===== src/rtl/perf_pkg.sv =====
// Shared constants and state type for perf_reporter.
// Defining PERF_RETIRE_COUNT_EN adds the retired-instruction word ahead of the PC word.
package perf_pkg;

  localparam int unsigned IDX_W = 3;
  typedef logic [IDX_W-1:0] idx_t;

  localparam idx_t IDX_CYCLES   = 3'd0;
  localparam idx_t IDX_STALLS   = 3'd1;
  localparam idx_t IDX_FLUSHES  = 3'd2;
  localparam idx_t IDX_BRANCHES = 3'd3;
  localparam idx_t IDX_RETIRED  = 3'd4;

  localparam idx_t LAST_IDX_BASE   = 3'd4;
  localparam idx_t LAST_IDX_RETIRE = 3'd5;

`ifdef PERF_RETIRE_COUNT_EN
  localparam bit RETIRE_EN = 1'b1;
`else
  localparam bit RETIRE_EN = 1'b0;
`endif

  // The PC word always closes the report, right after the last counter word.
  localparam idx_t IDX_PC   = RETIRE_EN ? idx_t'(IDX_RETIRED + 3'd1) : IDX_RETIRED;
  localparam idx_t LAST_IDX = RETIRE_EN ? LAST_IDX_RETIRE : LAST_IDX_BASE;

  localparam int unsigned NUM_WORDS = int'(LAST_IDX) + 1;

  typedef enum logic {
    IDLE = 1'b0,
    SEND = 1'b1
  } state_e;

endpackage


===== src/rtl/perf_counter.sv =====
// Single wrapping event counter: clear beats increment, increment needs both enable and inc.
module perf_counter #(
  parameter int DATA_WIDTH = 32
) (
  input  logic                  clock,
  input  logic                  reset,
  input  logic                  clear,
  input  logic                  enable,
  input  logic                  inc,
  output logic [DATA_WIDTH-1:0] count
);

  logic [DATA_WIDTH-1:0] count_q, count_d;

  // NOTE: default assignment first so every path drives count_d and no latch is inferred.
  always_comb begin
    count_d = count_q;
    if (clear) begin
      count_d = '0;
    end else if (enable && inc) begin
      count_d = count_q + DATA_WIDTH'(1);
    end
  end

  // NOTE: non-blocking assignment so every flop samples its pre-edge inputs.
  always_ff @(posedge clock or negedge reset) begin
    if (!reset) begin
      count_q <= '0;
    end else begin
      count_q <= count_d;
    end
  end

  assign count = count_q;

endmodule


===== src/rtl/perf_reporter.sv =====
// Core performance counters with a snapshot-and-stream report interface (valid/ready).
// Build option: PERF_RETIRE_COUNT_EN adds a retired-instruction counter as report word 4.
module perf_reporter
  import perf_pkg::*;
#(
  parameter int DATA_WIDTH   = 32,
  parameter int ADDRESS_BITS = 20
) (
  input  logic                    clock,
  input  logic                    reset,
  input  logic                    start,
  input  logic                    stall,
  input  logic                    flush,
  input  logic [1:0]              next_PC_sel,
  input  logic                    retire_valid,
  input  logic [ADDRESS_BITS-1:0] memwb_inst_PC,
  input  logic                    report,
  input  logic                    out_ready,
  output logic                    out_valid,
  output logic [DATA_WIDTH-1:0]   out_data,
  output logic [2:0]              out_index,
  output logic                    out_last,
  output logic                    busy
);

  state_e                state_q, state_d;
  idx_t                  idx_q, idx_d;
  logic                  count_en_q, count_en_d;
  logic [DATA_WIDTH-1:0] shadow_q [NUM_WORDS];
  logic [DATA_WIDTH-1:0] shadow_d [NUM_WORDS];
  logic [DATA_WIDTH-1:0] live     [NUM_WORDS];
  logic [DATA_WIDTH-1:0] cycles_cnt, stalls_cnt, flushes_cnt, branches_cnt;
  logic [DATA_WIDTH-1:0] send_word;

  // Counting is armed by the first start and only a reset disarms it.
  always_comb count_en_d = count_en_q | start;

  perf_counter #(.DATA_WIDTH(DATA_WIDTH)) u_cycles (
    .clock(clock), .reset(reset), .clear(start), .enable(count_en_q),
    .inc(1'b1), .count(cycles_cnt)
  );

  perf_counter #(.DATA_WIDTH(DATA_WIDTH)) u_stalls (
    .clock(clock), .reset(reset), .clear(start), .enable(count_en_q),
    .inc(stall), .count(stalls_cnt)
  );

  perf_counter #(.DATA_WIDTH(DATA_WIDTH)) u_flushes (
    .clock(clock), .reset(reset), .clear(start), .enable(count_en_q),
    .inc(flush), .count(flushes_cnt)
  );

  perf_counter #(.DATA_WIDTH(DATA_WIDTH)) u_branches (
    .clock(clock), .reset(reset), .clear(start), .enable(count_en_q),
    .inc(|next_PC_sel), .count(branches_cnt)
  );

`ifdef PERF_RETIRE_COUNT_EN
  logic [DATA_WIDTH-1:0] retired_cnt;

  perf_counter #(.DATA_WIDTH(DATA_WIDTH)) u_retired (
    .clock(clock), .reset(reset), .clear(start), .enable(count_en_q),
    .inc(retire_valid), .count(retired_cnt)
  );
`else
  logic retire_valid_unused;
  assign retire_valid_unused = retire_valid;
`endif

  // Counter outputs are the registered values, so a snapshot sees pre-increment/pre-clear state.
  always_comb begin
    for (int i = 0; i < NUM_WORDS; i++) live[i] = '0;
    live[IDX_CYCLES]   = cycles_cnt;
    live[IDX_STALLS]   = stalls_cnt;
    live[IDX_FLUSHES]  = flushes_cnt;
    live[IDX_BRANCHES] = branches_cnt;
`ifdef PERF_RETIRE_COUNT_EN
    live[IDX_RETIRED]  = retired_cnt;
`endif
    live[IDX_PC]       = DATA_WIDTH'(memwb_inst_PC);
  end

  always_comb begin
    state_d  = state_q;
    idx_d    = idx_q;
    shadow_d = shadow_q;
    case (state_q)
      IDLE: begin
        if (report) begin
          shadow_d = live;
          idx_d    = '0;
          state_d  = SEND;
        end
      end
      SEND: begin
        if (out_ready) begin
          if (idx_q == LAST_IDX) begin
            idx_d   = '0;
            state_d = IDLE;
          end else begin
            idx_d = idx_q + idx_t'(1);
          end
        end
      end
      default: state_d = IDLE;
    endcase
  end

  always_ff @(posedge clock or negedge reset) begin
    if (!reset) begin
      state_q    <= IDLE;
      idx_q      <= '0;
      count_en_q <= 1'b0;
      // NOTE: the shadow words are plain flops, cleared so a post-reset report never carries stale data.
      for (int i = 0; i < NUM_WORDS; i++) shadow_q[i] <= '0;
    end else begin
      state_q    <= state_d;
      idx_q      <= idx_d;
      count_en_q <= count_en_d;
      for (int i = 0; i < NUM_WORDS; i++) shadow_q[i] <= shadow_d[i];
    end
  end

  always_comb begin
    send_word = '0;
    for (int i = 0; i < NUM_WORDS; i++) begin
      if (idx_q == idx_t'(i)) send_word = shadow_q[i];
    end
  end

  assign out_valid = (state_q == SEND);
  assign busy      = (state_q == SEND);
  assign out_index = idx_q;
  assign out_last  = out_valid && (idx_q == LAST_IDX);
  assign out_data  = out_valid ? send_word : '0;

endmodule


===== config.mk =====
export PLATFORM = asap7
export DESIGN_NAME = perf_reporter
export DESIGN_NICKNAME = d
export VERILOG_FILES = /design/src/rtl/perf_pkg.sv /design/src/rtl/perf_counter.sv /design/src/rtl/perf_reporter.sv
export SDC_FILE = /design/constraint.sdc
export NUM_CORES = 1
export LEC_CHECK = 0
export ABC_AREA = 0
export BUFFER_PORTS_ARGS = -buffer_cell BUFx2_ASAP7_75t_R
export CAP_MARGIN = 20
export CORE_ASPECT_RATIO = 1.5
export CORE_MARGIN = 1
export CORE_UTILIZATION = 50
export CORNER = BC
export DETAILED_ROUTE_END_ITERATION = 7
export HOLD_SLACK_MARGIN = 5.0
export PLACE_DENSITY_LB_ADDON = 0.3
export SYNTH_ARGS = -nofsm -noshare
export SYNTH_HDL_FRONTEND = slang
export SYNTH_HIERARCHICAL = 1
export SYNTH_MINIMUM_KEEP_SIZE = 0
export SYNTH_SLANG_ARGS = --single-unit

===== constraint.sdc =====
# times in ps, capacitances in fF
create_clock -name clock -period 220 [get_ports clock]
set_input_delay 44 -clock clock [delete_from_list [all_inputs] [get_ports clock]]
set_output_delay 44 -clock clock [all_outputs]
set_load 5 [all_outputs]

==> results.cfg, run 1 <==
[status]
status = finished with violations
violations = setup timing

[power]
ir_drop_mv = 11.3
p_leak_uw = 0.134
power_density_mw_per_mm2 = 25900

[sta]
period_share_pct = 131
skew_ps = 8.06
max-slew-margin-rel_pct = 70.0
maxSlewViolCount = 0
setup_viol = 34
max_clock_freq_ghz = 3.46
period_needed_ps = 289
worstMarginPinSlew_ps = 95.9
hold-worst-slack_ps = 7.89
rsz0062_at_grt = true
hold_viol = 0
timing.final.ws_setup_ps = -68.7

[drt]
firstDrtPassIters = 4
antenna_left = 0
drt_wl_total_mm = 5.53
drt_iter0_drc = 451
num_vias = 17229
avgRoutedWirePerCell_um = 2.47
drc = 0
via_per_inst = 7.71

[yosys]
yosys.area_share.adder_pct = 0
yosys.area_share.simple_pct = 27.2
synthCells = 1618
ys_seq_area_share_pct = 45.4
synth-xor-area-share_pct = 1.92
synth_seq_cells = 281
yosys_warnings = 36
synth_compound_area_share_pct = 18.0
synth.distinct_cells = 37
synth_comb_area_leader = simple AND/OR/NAND/NOR gates
postSynthAreaPerCell_um2 = 0.145
synth_area_um2 = 234

[final_layout]
layout-drive-gt1-share_pct = 25.8
area_delta_synth_final_pct = 15.5
final_cell_mix = 283 x TIEHIx1, 281 x DFFASRHQNx1, 201 x AO21x1
fillers = 2322
fin_nets = 2062
layout_commonest_cell = TIEHIx1
n_antenna_cell = 0

[worst_setup_path]
critical-path-slowest-cell = DFFASRHQNx1
r2r-start = u_flushes/count[0]
worstPathArrival_ps = 245
worstSetupStartpoint = out_index[1]
crit_chain = BUFx6f -> INVx8 -> BUFx6f -> OA211x2 -> AO21x1 -> OAI22x1 -> BUFx3
critPathKind = reg2out
critPathBufInv = 4
critPathLaunchType = flop
worst_path_most_repeated_cell = BUFx6f
max_stage_delay_ps = 53
worst_setup_path_end_kind = output port
r2r_setup_slack_ps = 5
path_delay_family = buffers and inverters
critical_path_required_ps = 176
path_max_fanout = 8

[clock_tree]
cts_buffers = 16
clock_latency_ps = 69
clock_path_buffers = 3
cts_tree = done
clock-sinks = 281
root_buffer = BUFx8
path_clk_slew_ps = 15
htree_levels = 1

[worst_hold_path]
holdCritPathClass = in2async

[floorplanning]
die_area_um2 = 561
dieHeight_um = 28.5
coreArea_um2 = 461
rows = 97
start_util_pct = 50.9
pin_count = 68
die_x_um = 19.7

[grt]
grt_pass1_vias = 15113
gr-total-overflow = 0
grt_first_pass_wirelength_mm = 8.42
grt_use_total_pct = 11.6
grt_max_degree = 84

[flow_run]
cap_violations = 0

[placed_design]
place_ws_ps = 2.63
post-dp-hpwl_mm = 4.14
place.gp.congestion = 0.635
port_buffers = 66
[path summary, 6_finish.rpt]
kind,to,cells after the start
worst min register to register,shadow_q[122],2
worst min-delay path,u_flushes/count[25],3
max in group asynchronous,shadow_q[66],3
min in group clock,shadow_q[9],4
worst max-delay path,out_data[9],7
worst max register to register,u_flushes/count[10],4
[synthesized netlist by cell type, drive strengths merged]
master	count	area share, %
AO31	8	0.80
AND4	4	0.17
AND5	16	0.80
AND2	38	1.4
BUF	103	4.3
NAND2	52	1.9
AO32	1	0.050
OR5	52	2.6
XNOR2	28	1.9
OA211	44	2.2
DFFASRHQN	281	45
NOR2	149	5.6
NOR3	40	2.7
OA22	1	0.062
AO22	3	0.17
OA31	20	1.9
OR3	74	3.0
OAI21	36	1.8
AND3	81	3.1
TIEHI	5	0.093
AOI21	8	0.40
OR4	76	3.4
OR2	67	2.5
INV	166	3.1
OA21	43	1.9
OA222	1	0.075
AO21	201	7.5
OAI22	20	1.2
[metrics by stage]
step	setup TNS, ps	instances	utilization [%]	instance area [um2]	power, uW
after floorplan	0	1896	-	247	4750
after global placement	0	2151	55.8	257	5190
after detailed placement	0	2151	55.8	257	5210
after CTS	-2095	2231	58.4	269	6890
after global routing	-2319	2236	58.8	271	7180
final	-2114	2236	58.8	271	7010
[repair_timing]
item / CTS / global route
hold buffers: 43 / 0
gates resized for setup: 57 / 32
pin swaps: 7 / 5
setup buffers: 4 / 4
gates cloned: 5 / 1
setup endpoints to repair: 37 / 64
hold endpoints to repair: 46 / 0
[logic make-up (layout without fill, tap and decap cells)]
logic type,Yosys count,after routing
and+or+nand+nor,649,651
AOI/OAI and AO/OA,386,386
DFF,281,281
buffers and inverters,269,413
xor gates and xnor gates,28,28
other,5,283
[per-layer routing]
layer  GRT usage (%)  up-vias  routed length (um)
M7                 0        -                   0
M6                 0        0                   1
M5              2.70        2                 158
M4              1.44      101                 470
M3              26.8     1125                3080
M2              25.3     9819                1820
M1                 -     6182                   -
[report_power, final]
group,total [uW],switching (uW),leakage [uW],internal [uW]
combinational,3170,1600,0.0984,1570
clock,1490,745,0.00637,744
sequential,2350,385,0.0291,1970
total,7010,2730,0.134,4280
[registers in the layout, summed over array words and instances (netlist names)]
register,flops
u_branches/count,32
u_flushes/count,32
u_stalls/count,32
u_cycles/count,32
count_en_q,1
busy,1
shadow_q,148
out_index,3
[worst register-to-register path, stage delays in order, from the launching register on]
cell and delay, ps:
DFFASRHQNx1 57, OR3x1 51, OR4x1 53, XNOR2x2 28, AND2x2 14
[cell type report]
class | count | area (um2) | area share, %
Clock buffer | 20 | 5.51 | 2.03
Clock inverter | 8 | 1.39 | 0.511
Inverter | 166 | 7.45 | 2.75
Multi-Input combinational cell | 1065 | 111 | 40.9
Sequential cell | 281 | 107 | 39.3
Tap cell | 194 | 5.66 | 2.09
Tie cell | 283 | 12.4 | 4.57
Timing Repair Buffer | 219 | 21.1 | 7.79
Note: power is estimated with default switching activity, not from simulation.
==> run 2: changes to the inputs <==
--- a/config.mk
+++ b/config.mk
@@ -7,8 +7,7 @@
 export LEC_CHECK = 0
 export ABC_AREA = 0
 export BUFFER_PORTS_ARGS = -buffer_cell BUFx2_ASAP7_75t_R
-export CAP_MARGIN = 20
-export CORE_ASPECT_RATIO = 1.5
+export CORE_ASPECT_RATIO = 1.1
 export CORE_MARGIN = 1
 export CORE_UTILIZATION = 50
 export CORNER = BC
==> results.cfg, run 2 (synthesized netlist as in run 1, its figures left out) <==
[drt]
drc = 0
drt_wl_total_mm = 5.51
num_vias = 17334
antenna_left = 0
avgRoutedWirePerCell_um = 2.48
drt_iter0_drc = 549
firstDrtPassIters = 4
via_per_inst = 7.79

[worst_setup_path]
worst_setup_path_end_kind = output port
worstSetupStartpoint = out_index[1]
critical_path_required_ps = 176
worstPathArrival_ps = 239
r2r_setup_slack_ps = -3
worstSetupEndpoint = out_data[14]
critPathLaunchType = flop
reg2reg_to = shadow_q[97]
r2r-start = busy
critPathKind = reg2out
path_max_fanout = 7
rr_worst_depth = 6

[power]
ir_drop_mv = 15.1
sw_frac_of_total_pct = 38.2
power_uw = 7140
pwr-share-seq_pct = 32.7
power_density_mw_per_mm2 = 26200
power_frac_comb_pct = 46.1
p_leak_uw = 0.137
power.internal_uw = 4410
clkPwrFrac_pct = 21.2
p_switching_uw = 2730

[flow_run]
cap_violations = 0

[final_layout]
n_antenna_cell = 0
top_register = shadow_q
layout-drive-gt1-share_pct = 26.4
area_delta_synth_final_pct = 16.1
final_cell_mix = 283 x TIEHIx1, 281 x DFFASRHQNx1, 201 x AO21x1
layout_commonest_cell = TIEHIx1
layout.cells.non_filler = 2224
largest_reg_flops = 148
fin_nets = 2078
design_area_um2 = 272

[placed_design]
place.gp.congestion = 0.623
place_inst = 2136
place_area_um2 = 258
post-dp-hpwl_mm = 4.04
port_buffers = 66

[clock_tree]
clock_latency_ps = 68
htree_levels = 1
path_clk_slew_ps = 15
clock-sinks = 281
clock_path_buffers = 3
cts_buffers = 16
root_buffer = BUFx8
cts_tree = done

[sta]
skew_ps = 6.74
timing.final.ws_setup_ps = -63.2
setup_viol = 49
period_share_pct = 129
maxSlewViolCount = 0
rsz0062_at_grt = true
max_clock_freq_ghz = 3.53
hold_viol = 0
max-slew-margin-rel_pct = 70.3
period_needed_ps = 283
worstMarginPinSlew_ps = 95.2

[floorplanning]
dieHeight_um = 24.7
rows = 83
die_area_um2 = 560
start_util_pct = 50.9
coreArea_um2 = 461
pin_count = 68
die_x_um = 22.6

[grt]
grt_first_pass_wirelength_mm = 8.38
gr-total-overflow = 0
grt_use_total_pct = 11.6
grt_pass1_vias = 15442
grt_max_degree = 33

[status]
violations = setup timing
status = finished with violations

[worst_hold_path]
holdCritPathClass = in2reg
-- run 2: changes by cell type in the layout (fill, tap and decap cells not counted), moves of 3 or more --
| cell | previous run | this run |
|---|---|---|
| BUFx12f | 2 | 5 |
| BUFx4f | 0 | 3 |
| BUFx16f | 13 | 16 |
| AND2x4 | 2 | 5 |
| BUFx8 | 5 | 8 |
| BUFx3 | 104 | 110 |
-- run 2: layer usage --
| metal | part of all wire [%] | vias up | track usage [%] | wire [um] |
|---|---|---|---|---|
| M7 | 0 | - | 0 | 0 |
| M1 | - | 6214 | - | - |
| M4 | 12 | 74 | 2.39 | 635 |
| M2 | 35 | 9693 | 27.5 | 1910 |
| M3 | 51 | 1353 | 24.4 | 2840 |
| M6 | 0 | 0 | 0 | 0 |
| M5 | 2.3 | 0 | 2.16 | 126 |
-- run 2: worst min-delay path by stage --
stage,cells past startpoint,end,from
final,2,u_flushes/count[3],start
after global routing,3,busy,out_ready
after CTS,2,u_flushes/count[3],start
after detailed placement,2,shadow_q[52],shadow_q[52]
after global placement,2,shadow_q[52],shadow_q[52]
after floorplan,0,busy,reset
-- run 2: layout make-up --
class                      count  area, um2
clock buffer                  23       6.12
clock inverter                 5      0.758
fill                        2267        189
inverter                     166       7.39
multi-input combinational   1065        111
sequential                   281        107
tap                          166       4.84
tie                          283       12.4
timing repair buffer         235       23.3
-- run 2: worst max-delay path, stage by stage (launching register included) --
cell and delay (ps):
DFFASRHQNx1 43, BUFx6f 19, BUFx6f 16, OR2x2 16, OA211x2 26, AO21x1 18
OAI22x1 13, BUFx3 20
-- run 2: power by group through the flow --
stage | logic (uW) | clock network (uW) | registers (uW)
2_1_floorplan | 2460 | 0 | 2290
5_1_grt | 3390 | 1570 | 2350
3_5_place_dp | 2910 | 0 | 2370
3_3_place_gp | 2890 | 0 | 2370
6_report | 3290 | 1510 | 2340
4_1_cts | 3160 | 1520 | 2330
-- run 2: stage by stage --
| step | setup slack [ps] | utilization [%] | setup TNS [ps] | hold WS [ps] |
|---|---|---|---|---|
| finish | -63.2 | 59.1 | -1892 | 6.23 |
| global route | -69.5 | 59.1 | -2115 | 6.69 |
| CTS | -62.8 | 58.6 | -1889 | 5.18 |
| detailed placement | 2.44 | 55.9 | 0 | 47.4 |
| global placement | 4.53 | 55.9 | 0 | 47.5 |
| floorplan | 13.7 | - | 0 | 27.1 |
-- run 2: repair_timing --
action	CTS	global route
hold endpoints to repair	60	0
resized for setup	54	31
setup buffers	6	2
cloned	4	5
setup endpoints to repair	37	126
pin swaps	6	2
hold buffers	43	0
